[src/rtl/muldiv_sequencer.sv]
// muldiv_sequencer
//   Multi-cycle sequencer for the unsigned multiply/divide unit. It owns the
//   architectural HI/LO registers. MULTU uses an iterative shift-add and DIVU
//   uses a restoring divide, one bit per cycle. While a result is pending,
//   any muldiv-class instruction is held off with a stall request. MFHI and
//   MFLO read HI/LO combinationally on mf_out.
//
//   Optional build macro: MULDIV_EARLY_OUT_EN
//     defined   - MULTU finishes once the remaining multiplier bits are zero
//     undefined - MULTU always takes WIDTH cycles
//
//   Ports
//     clk          in   rising-edge clock
//     rst_n        in   asynchronous active-low reset
//     start        in   instruction issue valid
//     alu_ctrl     in   issued ALU control (MULTU/DIVU/MFHI/MFLO acted on)
//     a            in   multiplicand / dividend
//     b            in   multiplier / divisor
//     stall        out  hold request: muldiv-class op issued while busy
//     busy         out  operation in flight
//     hi, lo       out  architectural HI / LO
//     mf_out       out  hi for MFHI, lo for MFLO, else 0
//     div_by_zero  out  one-cycle pulse when a divide by zero completes

typedef enum logic [3:0] {
    ADDac   = 4'd0,
    SUBac   = 4'd1,
    ANDac   = 4'd2,
    ORac    = 4'd3,
    XORac   = 4'd4,
    SLTac   = 4'd5,
    SLLac   = 4'd6,
    SRLac   = 4'd7,
    LUIac   = 4'd8,
    MULTUac = 4'd9,
    DIVUac  = 4'd10,
    MFHIac  = 4'd11,
    MFLOac  = 4'd12
} alu_ctrl_t;

module muldiv_sequencer #(
    parameter int unsigned WIDTH = 32   // 2..64 (6-bit iteration counter)
) (
    input  logic             clk,
    input  logic             rst_n,
    input  logic             start,
    input  alu_ctrl_t        alu_ctrl,
    input  logic [WIDTH-1:0] a,
    input  logic [WIDTH-1:0] b,
    output logic             stall,
    output logic             busy,
    output logic [WIDTH-1:0] hi,
    output logic [WIDTH-1:0] lo,
    output logic [WIDTH-1:0] mf_out,
    output logic             div_by_zero
);

    typedef enum logic [1:0] {
        IDLE = 2'd0,
        MUL  = 2'd1,
        DIV  = 2'd2
    } state_t;

    localparam logic [5:0] CNT_LAST = 6'(WIDTH - 1);

    state_t             state;
    state_t             state_nxt;
    logic [5:0]         cnt;
    // MUL: acc is the running product, mcand the left-shifting multiplicand,
    //      mplier the right-shifting multiplier.
    // DIV: acc = {remainder, dividend/quotient}, mplier holds the divisor.
    logic [2*WIDTH-1:0] acc;
    logic [2*WIDTH-1:0] mcand;
    logic [WIDTH-1:0]   mplier;

    logic [2*WIDTH-1:0] acc_mul;
    logic [WIDTH:0]     shifted;
    logic [WIDTH:0]     diff;
    logic               ge;
    logic [WIDTH-1:0]   rem_nxt;
    logic [WIDTH-1:0]   quo_nxt;
    logic               last_iter;
    logic               mul_last;
    logic               dbz;
    logic               accept;

    // One iteration of each algorithm
    always_comb begin
        acc_mul   = acc + (mplier[0] ? mcand : '0);
        shifted   = {acc[2*WIDTH-1:WIDTH], acc[WIDTH-1]};
        diff      = shifted - {1'b0, mplier};
        ge        = (shifted >= {1'b0, mplier});
        rem_nxt   = ge ? diff[WIDTH-1:0] : shifted[WIDTH-1:0];
        quo_nxt   = {acc[WIDTH-2:0], ge};
        last_iter = (cnt == CNT_LAST);
        dbz       = (mplier == '0);
`ifdef MULDIV_EARLY_OUT_EN
        // Bits above the one consumed this cycle are all zero: nothing left to add.
        mul_last  = last_iter || (mplier[WIDTH-1:1] == '0);
`else
        mul_last  = last_iter;
`endif
    end

    // Issue decode
    always_comb begin
        accept = start && (state == IDLE) &&
                 ((alu_ctrl == MULTUac) || (alu_ctrl == DIVUac));
    end

    // State register
    always_ff @(posedge clk or negedge rst_n) begin
        if (!rst_n) begin
            state <= IDLE;
        end else begin
            state <= state_nxt;
        end
    end

    // Next-state logic
    always_comb begin
        state_nxt = state;
        unique case (state)
            IDLE: begin
                if (accept) begin
                    state_nxt = (alu_ctrl == DIVUac) ? DIV : MUL;
                end
            end
            MUL: begin
                if (mul_last) begin
                    state_nxt = IDLE;
                end
            end
            DIV: begin
                if (dbz || last_iter) begin
                    state_nxt = IDLE;
                end
            end
            default: state_nxt = IDLE;
        endcase
    end

    // Outputs
    always_comb begin
        busy   = (state != IDLE);
        stall  = start && busy &&
                 (alu_ctrl inside {MULTUac, DIVUac, MFHIac, MFLOac});
        mf_out = '0;
        if (alu_ctrl == MFHIac) begin
            mf_out = hi;
        end else if (alu_ctrl == MFLOac) begin
            mf_out = lo;
        end
    end

    // Datapath and architectural HI/LO; HI/LO only move on the completion edge
    always_ff @(posedge clk or negedge rst_n) begin
        if (!rst_n) begin
            cnt         <= '0;
            acc         <= '0;
            mcand       <= '0;
            mplier      <= '0;
            hi          <= '0;
            lo          <= '0;
            div_by_zero <= 1'b0;
        end else begin
            div_by_zero <= 1'b0;
            unique case (state)
                IDLE: begin
                    if (accept) begin
                        cnt    <= '0;
                        mcand  <= {{WIDTH{1'b0}}, a};
                        mplier <= b;
                        acc    <= (alu_ctrl == DIVUac) ? {{WIDTH{1'b0}}, a} : '0;
                    end
                end
                MUL: begin
                    acc    <= acc_mul;
                    mcand  <= mcand << 1;
                    mplier <= mplier >> 1;
                    cnt    <= cnt + 6'd1;
                    if (mul_last) begin
                        hi <= acc_mul[2*WIDTH-1:WIDTH];
                        lo <= acc_mul[WIDTH-1:0];
                    end
                end
                DIV: begin
                    if (dbz) begin
                        // Dividend is still untouched in the low half of acc.
                        hi          <= acc[WIDTH-1:0];
                        lo          <= '1;
                        div_by_zero <= 1'b1;
                    end else begin
                        acc <= {{WIDTH{1'b0}}, quo_nxt} | {rem_nxt, {WIDTH{1'b0}}};
                        cnt <= cnt + 6'd1;
                        if (last_iter) begin
                            hi <= rem_nxt;
                            lo <= quo_nxt;
                        end
                    end
                end
                default: ;
            endcase
        end
    end

endmodule

[config.mk]
export PLATFORM = ihp-sg13g2
export DESIGN_NAME = muldiv_sequencer
export DESIGN_NICKNAME = d
export VERILOG_FILES = /design/src/rtl/muldiv_sequencer.sv
export SDC_FILE = /design/constraint.sdc
export NUM_CORES = 1
export LEC_CHECK = 0
export BUFFER_PORTS_ARGS = -buffer_cell sg13g2_buf_2
export CAP_MARGIN = 20
export CORE_AREA = 18 18 417 340
export DETAILED_ROUTE_END_ITERATION = 7
export DIE_AREA = 0 0 435 358
export GPL_TIMING_DRIVEN = 0
export HOLD_SLACK_MARGIN = 0.06
export PLACE_DENSITY_LB_ADDON = 0.15
export SETUP_SLACK_MARGIN = 0.5
export SLEW_MARGIN = 10
export SYNTH_ARGS = -nofsm -noshare
export SYNTH_HDL_FRONTEND = slang
export SYNTH_SLANG_ARGS = --single-unit
[constraint.sdc]
create_clock -name clk -period 5.6 [get_ports clk]
set_input_delay 1.12 -clock clk [delete_from_list [all_inputs] [get_ports clk]]
set_output_delay 1.12 -clock clk [all_outputs]
set_load 0.01 [all_outputs]
==> results of run 1 <==
final cells by class:
type	count	area, sq um
fillers	8640	83000
multi-input cells	2263	22400
flip-flops and latches	233	11400
repair buffers	451	3640
plain buffers	390	3380
clock buffers	42	1910
inverters	137	755
clock inverters	1	5.44
diodes	1	5.44
per-stage QoR:
stage / TNS, ns / setup WS [ns]
after global routing: 0 / 0.582
after CTS: 0 / 0.535
after detailed placement: -24.36 / -0.936
after global placement: 0 / 0.775
after floorplan: 0 / 2.66
final: 0 / 0.722
power breakdown:
| part | internal, mW | switching, mW |
|---|---|---|
| clock | 1.09 | 0.626 |
| sequential | 3.12 | 0.277 |
| combinational | 2.11 | 4.16 |
state kept, by name, summed over array words and instances, names as in the netlist:
name / flops
acc: 64
cnt: 6
div_by_zero: 1
hi: 32
lo: 32
mcand: 64
mplier: 32
state: 2
layout by cell type (no fill, tap or decap), drive strengths merged:
master     Yosys  routed
buf          390     883
o21ai        412     412
nand2        310     310
a21oi        249     249
dfrbpq       233     233
nor2         213     213
a22oi        143     143
xnor2        140     140
inv          137     138
nand3        134     134
nor2b        124     124
a221oi        76      76
a21o          74      74
xor2          64      64
nand2b        58      58
and2          56      56
mux2          40      40
nor3          40      40
or2           30      30
nor4          22      22
and3          21      21
nand3b        20      20
nand4         19      19
or3            7       7
and4           7       7
or4            4       4
antennanp      0       1
tightest hold or removal path, stage by stage (launching register included):
cell	delay [ns]
dfrbpq_1	0.18
nand2_1	0.04
o21ai_1	0.05
synth_stat cells:
cell / n / area [sq um]
o21ai_1: 412 / 3740
nand2_1: 309 / 2240
buf_1: 260 / 1890
a21oi_1: 247 / 2240
dfrbpq_1: 233 / 11400
nor2_1: 211 / 1530
a22oi_1: 143 / 1550
xnor2_1: 140 / 2030
inv_1: 134 / 729
nand3_1: 134 / 1220
nor2b_1: 123 / 1120
buf_2: 90 / 816
a221oi_1: 76 / 1100
a21o_1: 74 / 940
xor2_1: 64 / 929
nand2b_1: 58 / 526
and2_1: 56 / 508
mux2_1: 40 / 726
nor3_1: 38 / 345
buf_4: 30 / 435
or2_1: 30 / 272
nor4_1: 22 / 240
and3_1: 21 / 267
nand3b_1: 20 / 254
nand4_1: 19 / 207
buf_8: 10 / 236
and4_1: 7 / 102
or3_1: 7 / 88.9
or4_1: 4 / 58.1
a21oi_2: 2 / 29.0
inv_2: 2 / 14.5
nor2_2: 2 / 21.8
nor3_2: 2 / 32.7
inv_4: 1 / 10.9
nand2_2: 1 / 10.9
nor2b_2: 1 / 12.7
cell families (layout without fill, tap and decap cells):
group,Yosys count,in the layout,synth area share
compound gates,954,954,0.253
simple gates,1065,1065,0.239
mux,40,40,0.0192
flops,233,233,0.301
buf+inv,527,1021,0.109
other cells,0,1,0
xor+xnor,204,204,0.0782
metal layers:
layer	up-vias	part of all wire	track usage
Metal1	11500	-	-
Metal2	12000	0.41	0.280
Metal3	1224	0.50	0.248
Metal4	127	0.070	0.0134
Metal5	-	0.021	0.00885
how the worst max path moves through the flow:
stage / startpoint / endpoint / slack (ns)
after detailed placement: mplier[0] / lo[25] / -0.94
final: mplier[0] / lo[31] / 0.72
after floorplan: alu_ctrl[0] / mf_out[10] / 2.66
after global placement: rst_n / mcand[42] / 0.77
after global routing: mplier[0] / lo[31] / 0.58
after CTS: mplier[0] / lo[31] / 0.54
timing repair:
item,4_1_cts,5_1_grt
pin swaps,2,3
setup endpoints to repair,88,48
setup buffers,1,0
resized for setup,13,6
cloned,0,0
hold buffers,0,0
==> summary.txt, run 1 <==
Worst setup path
  • Combined buffer and inverter count along the critical path: 19
  • CP required: 5.76 ns
  • Crit end category: register
  • Flop-to-flop setup slack: 0.72 ns
  • CP max FO: 8
  • Count of cells along the worst register-to-register path: 24
  • Library cell appearing most often on the critical path: buf_2
  • Cells along the critical path: buf_8 > buf_4 > buf_2 > buf_8 > buf_4 > buf_2 > buf_2 > buf_4 > buf_2 > buf_4 > buf_2 > buf_1 > buf_2 > buf_2 > buf_4 > buf_2 > buf_4 > buf_2 > buf_2 > nand2_1 > xor2_1 > xnor2_1 > a221oi_1 > a21o_1
  • Path type of the worst setup path: reg2reg
  • Worst setup SP type: register
  • Library cell contributing the largest single delay on the critical path: a221oi_1
  • Start of the worst register-to-register path: mplier[0]
  • Worst path depth: 24
  • Worst flop-to-flop path endpoint: lo[31]
  • CP max stage delay: 0.51 ns
  • CP delay by family, top: buffers and inverters
  • CP arrival: 5.03 ns

CTS
  • Clock insertion delay at the later pin of the skew report: 0.29 ns
  • H-tree Lvls: 3
  • Root Driver: buf_16
  • Number of buffers added by the clock tree synthesis step: 39
  • Sink Count: 233
  • Clock tree buffer depth: 3
  • TritonCTS clock tree: done
  • Clock-pin slew on the worst setup and hold paths: 0.03 ns

Timing
  • Max Clock Skew: 0.0147 ns
  • Portion of the clock cycle consumed by the worst path in the final layout: 0.871
  • Worst hold slack: 0.303 ns
  • Highest clock rate: 205 MHz
  • Final setup violation count: 0
  • Max-slew headroom: 0.750
  • Pin slew with the least headroom to its limit: 0.627 ns
  • Max-fanout violation count: 0
  • Fin. Hold Viols: 0
  • Setup repair after global routing missed its margin: no
  • Final worst path period need: 4.88 ns
  • Total count of max-transition violations in the final report: 0

Routing
  • Metal4 wire length: 11,900 um
  • Detailed-route wire length per cell: 48.0 um
  • Metal2 Wirelength: 69,800 um
  • TritonRoute pass-1 iters: 5
  • Overall via count from detail_route: 24,800
  • Vias per inst: 7.05
  • Remaining antenna violation count: 0
  • Number of DRC violations after detailed routing: 0
  • Number of DRC violations after detailed-routing iteration 0: 2,217
  • Final wirelength: 169,000 um
  • Metal3 routed wirelength: 83,700 um

Yosys
  • Mapped Cells: 3,023
  • Number of storage elements in the synthesis netlist: 233
  • Synthesized netlist net count: 3,094
  • Yosys warns: 1
  • Post-synthesis sequential area ratio: 0.301
  • Distinct cell type count of the synthesized netlist: 36
  • Per-instance average area after synthesis: 12.5 sq um
  • Netlist area before placement: 37,900 sq um

Placed design
  • Total instance count after detailed placement: 3,473
  • Final RePlAce weighted congestion: 0.539
  • HPWL Detailed: 140,000 um
  • Placement-stage cell area: 41,500 sq um
  • Buffers on Ports: 168

Power
  • Peak supply drop: 5450 uV
  • P_leak: 5340 nW
  • Design Power: 11.4 mW
  • Pwr dens: 262 nW/um^2

Die
  • Initial Utilization: 0.300
  • Floorplan core area: 127,000 sq um
  • Tapcells inserted: 0
  • Ports placed on the boundary: 170
  • Die H: 358 um
  • Row Count: 84
  • Horiz. Die Dim: 435 um
  • Area of the die: 156,000 sq um

Worst hold path
  • End point of the most critical hold path: mcand[63]
  • Hold Crit Depth: 2
  • Startpoint of the lowest-slack hold path: mcand[63]
  • Type of the worst min-delay path: reg2reg

Global route
  • Final global-route overflow total: 0
  • Global Route Usage Sum: 0.137
  • First-pass GRT wire length: 225,000 um
  • Largest net degree at the start of global routing: 9
  • Antenna violations before repair: 0
  • Number of global-route vias before repair: 24,000

Cells and area
  • Area growth syn-to-layout: 14.7%
  • Final Instance Area: 43,500 sq um
  • Fraction of layout cells with a size suffix above 1: 0.104
  • Final standard cell count with taps included and fillers excluded: 3,518
  • Share of the core filled with cells in the final layout: 0.344
  • Net count of the finished layout: 3,586

Status
  • Run status: finished clean

Flow run
  • Reported max-cap violation count: 0
No activity file was read; power rests on OpenSTA's default activity.
==> run 2, diff against run 1 <==
--- a/config.mk
+++ b/config.mk
@@ -7,9 +7,9 @@
 export LEC_CHECK = 0
 export BUFFER_PORTS_ARGS = -buffer_cell sg13g2_buf_2
 export CAP_MARGIN = 20
-export CORE_AREA = 18 18 417 340
+export CORE_AREA = 18 18 478 298
 export DETAILED_ROUTE_END_ITERATION = 7
-export DIE_AREA = 0 0 435 358
+export DIE_AREA = 0 0 496 316
 export GPL_TIMING_DRIVEN = 0
 export HOLD_SLACK_MARGIN = 0.06
 export PLACE_DENSITY_LB_ADDON = 0.15
==> run 2 against run 1 <==
Against the previous run:
- die area grew 0.65%
- sequential power barely moved
- fmax down 3.8%
- critical path depth fell by 1
- largest power group unchanged
- clock power hardly changed
- register-to-register slack worse by 0.20 ns
- cell count about the same
==> summary.txt, run 2 (synthesis results as in run 1) <==
Timing
  • Final total negative setup slack: 0 ns
  • Total count of max-transition violations in the final report: 0
  • Max-fanout violation count: 0
  • Highest clock rate: 197 MHz
  • Final setup violation count: 0
  • Pin slew with the least headroom to its limit: 0.633 ns
  • Setup WS post-layout: 0.527 ns
  • Max-slew headroom: 0.748
  • Portion of the clock cycle consumed by the worst path in the final layout: 0.906
  • Final worst path period need: 5.07 ns
  • Setup repair after global routing missed its margin: no
  • Max Clock Skew: 0.0118 ns
  • Worst hold slack: 0.296 ns
  • Fin. Hold Viols: 0

Placed design
  • Setup slack after placement: -0.800 ns
  • Buffers on Ports: 168
  • HPWL Detailed: 147,000 um
  • Placement-stage cell area: 41,500 sq um
  • Final RePlAce weighted congestion: 0.557

Global route
  • First-pass GRT wire length: 232,000 um
  • Final global-route overflow total: 0
  • Number of global-route vias before repair: 24,500
  • Largest net degree at the start of global routing: 9
  • Antenna violations before repair: 0
  • Global Route Usage Sum: 0.141

Routing
  • Number of DRC violations after detailed-routing iteration 0: 2,187
  • TritonRoute pass-1 iters: 5
  • Overall via count from detail_route: 24,700
  • Detailed-route wire length per cell: 49.7 um
  • Number of DRC violations after detailed routing: 0
  • Final wirelength: 175,000 um
  • Vias per inst: 7.03
  • Remaining antenna violation count: 0

CTS
  • Number of buffers added by the clock tree synthesis step: 39
  • Clock insertion delay at the later pin of the skew report: 0.29 ns
  • Root Driver: buf_16
  • Clock tree buffer depth: 3
  • # hold bufs at CTS: 0
  • TritonCTS clock tree: done
  • Clock-pin slew on the worst setup and hold paths: 0.03 ns
  • H-tree Lvls: 3
  • Sink Count: 233

Worst hold path
  • Hold Crit Depth: 2
  • Startpoint of the lowest-slack hold path: mcand[63]
  • End point of the most critical hold path: mcand[63]
  • Type of the worst min-delay path: reg2reg

Worst setup path
  • Crit end category: register
  • Start of the worst register-to-register path: mplier[0]
  • Path type of the worst setup path: reg2reg
  • Worst setup SP type: register
  • Flop-to-flop setup slack: 0.53 ns
  • CP max FO: 8
  • CP arrival: 5.20 ns
  • CP required: 5.73 ns
  • Worst flop-to-flop path endpoint: lo[25]
  • Count of cells along the worst register-to-register path: 23

Die
  • Initial Utilization: 0.299
  • Ports placed on the boundary: 170
  • Floorplan core area: 127,000 sq um
  • Area of the die: 157,000 sq um
  • Tapcells inserted: 0
  • Row Count: 73
  • Die H: 316 um
  • Horiz. Die Dim: 496 um

Cells and area
  • Fill cell instance count of the final layout: 8,610
  • Final Instance Area: 43,400 sq um
  • Net count of the finished layout: 3,586
  • Regs by FF count: acc x64, mcand x64
  • Share of the core filled with cells in the final layout: 0.343
  • Commonest cells after routing, fill and taps aside: buf_1 (531), o21ai_1 (412), nand2_1 (309), buf_2 (266), a21oi_1 (247)
  • Fraction of layout cells with a size suffix above 1: 0.104
  • Diode count: 0
  • Most common cell after layout, fill and taps aside: buf_1
  • Area growth syn-to-layout: 14.7%

Power
  • Peak supply drop: 8690 uV
  • Pwr dens: 264 nW/um^2
  • P_leak: 5360 nW

Status
  • Run status: finished clean

Flow run
  • Reported max-cap violation count: 0
## run 2: routing by layer
metal / vias up / GRT usage / wire [um]
Metal5: - / 0.0185 / 7230
Metal4: 196 / 0.00662 / 9120
Metal1: 11500 / - / -
Metal3: 1154 / 0.287 / 95700
Metal2: 11900 / 0.243 / 62800
## run 2: worst max-delay path by stage
stage,from,cells after the start,end,slack [ns]
CTS,mplier[0],25,hi[11],0.53
global route,mplier[0],25,lo[27],0.54
finish,mplier[0],23,lo[25],0.53
global placement,rst_n,1,mcand[42],0.85
floorplan,alu_ctrl[0],7,mf_out[10],2.66
detailed placement,mplier[0],25,hi[11],-0.80
## run 2: report_power, final
group	total, mW	internal [mW]	switching [mW]
registers	3.36	3.12	0.245
clock network	1.73	1.09	0.632
logic	6.39	2.11	4.28
total	11.5	6.32	5.15
## run 2: per-stage QoR
step | total power [mW] | cells
finish | 11.5 | 3517
global route | 11.9 | 3517
CTS | 11.2 | 3517
detailed placement | 9.51 | 3472
global placement | 9.10 | 3191
floorplan | 6.97 | 3023
## run 2: final cells by class
class	instances	area, sq um	share of cell area
Clock buffer	42	1910	0.0439
Multi-Input combinational cell	2263	22400	0.515
Timing Repair Buffer	451	3620	0.0833
Sequential cell	233	11400	0.263
Buffer	390	3380	0.0777
Clock inverter	1	5.44	0.000125
Inverter	137	755	0.0174
## run 2: critical path, cell delays in order, from the launching register on
cell and delay (ns):
dfrbpq_1 0.18, buf_8 0.10, buf_4 0.16, buf_2 0.27
buf_8 0.14, buf_4 0.10, buf_2 0.21, buf_2 0.23
buf_4 0.23, buf_2 0.23, buf_4 0.23, buf_2 0.14
buf_2 0.17, buf_2 0.17, buf_1 0.21, buf_2 0.23
buf_2 0.18, buf_2 0.27, buf_2 0.22, buf_2 0.15
buf_2 0.23, nand3_1 0.43, xnor2_1 0.23, a221oi_1 0.18
## run 2: timing repair
item	4_1_cts	5_1_grt
setup buffers	2	0
setup endpoints to repair	106	12
pin swaps	2	1
resized for setup	13	3
==> run 3, diff against run 2 <==
--- a/config.mk
+++ b/config.mk
@@ -5,14 +5,14 @@
 export SDC_FILE = /design/constraint.sdc
 export NUM_CORES = 1
 export LEC_CHECK = 0
-export BUFFER_PORTS_ARGS = -buffer_cell sg13g2_buf_2
 export CAP_MARGIN = 20
 export CORE_AREA = 18 18 478 298
 export DETAILED_ROUTE_END_ITERATION = 7
 export DIE_AREA = 0 0 496 316
-export GPL_TIMING_DRIVEN = 0
+export DONT_BUFFER_PORTS = 1
 export HOLD_SLACK_MARGIN = 0.06
 export PLACE_DENSITY_LB_ADDON = 0.15
+export REMOVE_ABC_BUFFERS = 1
 export SETUP_SLACK_MARGIN = 0.5
 export SLEW_MARGIN = 10
 export SYNTH_ARGS = -nofsm -noshare
==> run 3 against run 2 <==
Against the previous run:
- routed wire length shrank 28%
- largest power group unchanged
- cell area shrank 11%
- clock skew shrank 0.0031 ns
- setup slack gained 0.82 ns
- worst hold slack lost 0.0056 ns
- critical path depth shrank 6
- fmax grew 19%
- cell count shrank 15%
- sequential share of layout area grew 3.2 points
- clock power is essentially flat
==> summary.txt, run 3 (synthesis results as in run 1) <==
Worst setup path
  • Crit end category: register
  • Worst flop-to-flop path endpoint: hi[30]
  • Start of the worst register-to-register path: mplier[0]
  • Path type of the worst setup path: reg2reg
  • Worst setup SP type: register
  • CP arrival: 4.40 ns
  • Cells along the critical path: buf_1 > buf_1 > buf_1 > a21o_1 > nand4_1 > o21ai_1 > a221oi_1 > nand3b_1 > a221oi_1 > o21ai_1 > nand4_1 > a22oi_1 > o21ai_1 > a221oi_1 > xor2_1 > a221oi_1 > o21ai_1
  • CP max stage delay: 0.46 ns
  • CP max FO: 8
  • Flop-to-flop setup slack: 1.35 ns
  • Library cell contributing the largest single delay on the critical path: a221oi_1
  • Count of cells along the worst register-to-register path: 17
  • Crit. Startpoint: mplier[0]
  • Worst Setup EP: hi[30]
  • CP required: 5.75 ns

Timing
  • Total count of max-transition violations in the final report: 0
  • Max-fanout violation count: 0
  • Pin slew with the least headroom to its limit: 0.920 ns
  • Final worst path period need: 4.25 ns
  • Max-slew headroom: 0.633
  • Setup repair after global routing missed its margin: no
  • Highest clock rate: 235 MHz
  • Max Clock Skew: 0.00877 ns
  • Portion of the clock cycle consumed by the worst path in the final layout: 0.759
  • Fin. Hold Viols: 0
  • Final setup violation count: 0

Cells and area
  • Net count of the finished layout: 3,063
  • Fraction of layout cells with a size suffix above 1: 0.0184
  • Regs by FF count: acc x64, mcand x64
  • Final Instance Area: 38,700 sq um
  • Most common cell after layout, fill and taps aside: o21ai_1
  • Commonest cells after routing, fill and taps aside: o21ai_1 (412), buf_1 (316), nand2_1 (309), a21oi_1 (247), dfrbpq_1 (233)
  • Area growth syn-to-layout: 2.25%

Power
  • Internal power summed over all cells: 5.82 mW
  • Sequential group share of total power: 0.381
  • Switching portion of total power: 0.422
  • Peak supply drop: 6010 uV
  • NetSw: 4.26 mW
  • Pwr dens: 260 nW/um^2
  • P_leak: 5620 nW
  • Clock network fraction of total power: 0.170
  • Design Power: 10.1 mW
  • Share of power burned in combinational logic: 0.449

Global route
  • Largest net degree at the start of global routing: 234
  • Number of global-route vias before repair: 21,500
  • Antenna violations before repair: 2
  • First-pass GRT wire length: 177,000 um
  • Global Route Usage Sum: 0.101
  • Final global-route overflow total: 0

CTS
  • Post-CTS setup buffer count: 0
  • Root Driver: buf_16
  • Clock tree buffer depth: 3
  • Clock insertion delay at the later pin of the skew report: 0.28 ns
  • Resized cells post-CTS: 0
  • TritonCTS clock tree: done
  • Number of buffers added by the clock tree synthesis step: 39
  • Clock-pin slew on the worst setup and hold paths: 0.03 ns
  • H-tree Lvls: 3
  • Sink Count: 233
  • # hold bufs at CTS: 0

Worst hold path
  • Type of the worst min-delay path: reg2reg

Die
  • Floorplan core area: 127,000 sq um
  • Tapcells inserted: 0
  • Initial Utilization: 0.299
  • Area of the die: 157,000 sq um
  • Horiz. Die Dim: 496 um
  • Row Count: 73
  • Die H: 316 um
  • Ports placed on the boundary: 170

Routing
  • Detailed-route wire length per cell: 41.9 um
  • TritonRoute pass-1 iters: 5
  • Number of DRC violations after detailed-routing iteration 0: 1,426
  • Final wirelength: 126,000 um
  • Overall via count from detail_route: 21,400
  • Vias per inst: 7.15
  • Remaining antenna violation count: 0
  • Number of DRC violations after detailed routing: 0

Placed design
  • Buffers on Ports: 0
  • Placement-stage cell area: 36,800 sq um
  • Final RePlAce weighted congestion: 0.504
  • HPWL Detailed: 102,000 um

Status
  • Run status: finished clean

Flow run
  • Reported max-cap violation count: 0
## run 3: layer usage
metal | global-route usage | routed length (um) | up-vias
Metal4 | 0.00518 | 4730 | 29
Metal3 | 0.196 | 66200 | 651
Metal5 | 0.00171 | 762 | -
Metal1 | - | - | 10400
Metal2 | 0.200 | 53900 | 10300
## run 3: worst min path at each step
stage / startpoint / to / slack (ns) / cells past startpoint
floorplan: mcand[63] / mcand[63] / 0.27 / 2
detailed placement: mplier[19] / mplier[18] / 0.28 / 2
global placement: mcand[3] / mcand[4] / 0.28 / 2
CTS: mplier[19] / mplier[18] / 0.29 / 2
global route: mcand[21] / mcand[22] / 0.31 / 2
finish: mplier[19] / mplier[18] / 0.29 / 2
## run 3: final cells by class
type,instances,area [sq um]
antenna,1,5.44
clock buffer,42,1910
clock inverter,1,5.44
fill,8696,88000
inverter,137,755
multi-input combinational,2263,22300
sequential,233,11400
timing repair buffer,318,2310
## run 3: power groups by stage
stage                     clock (mW)  combinational (mW)  sequential [mW]
after floorplan                    0                2.75             3.76
after global placement             0                4.42             3.86
after CTS                       1.72                4.46             3.85
after global routing            1.79                4.97             3.93
final                           1.72                4.53             3.84
after detailed placement           0                4.44             3.87
## run 3: critical path: cells and delay by family, from the launching register on
kind	cells	cell delay, ns
AO/OA/AOI/OAI	10	2.54
buffers and inverters	3	0.74
AND/OR/NAND/NOR	3	0.43
flip-flops	1	0.22
XOR/XNOR	1	0.18
## run 3: through the flow
stage | hold WS (ns) | setup TNS, ns | util | setup WS (ns) | instances
after floorplan | 0.272 | -38.52 | - | -1.06 | 2633
after global placement | 0.280 | 0 | 0.291 | 1.46 | 2951
after detailed placement | 0.283 | 0 | 0.291 | 1.40 | 2951
after CTS | 0.290 | 0 | 0.306 | 1.38 | 2994
after global routing | 0.306 | 0 | 0.306 | 1.05 | 2995
final | 0.290 | 0 | 0.306 | 1.35 | 2995
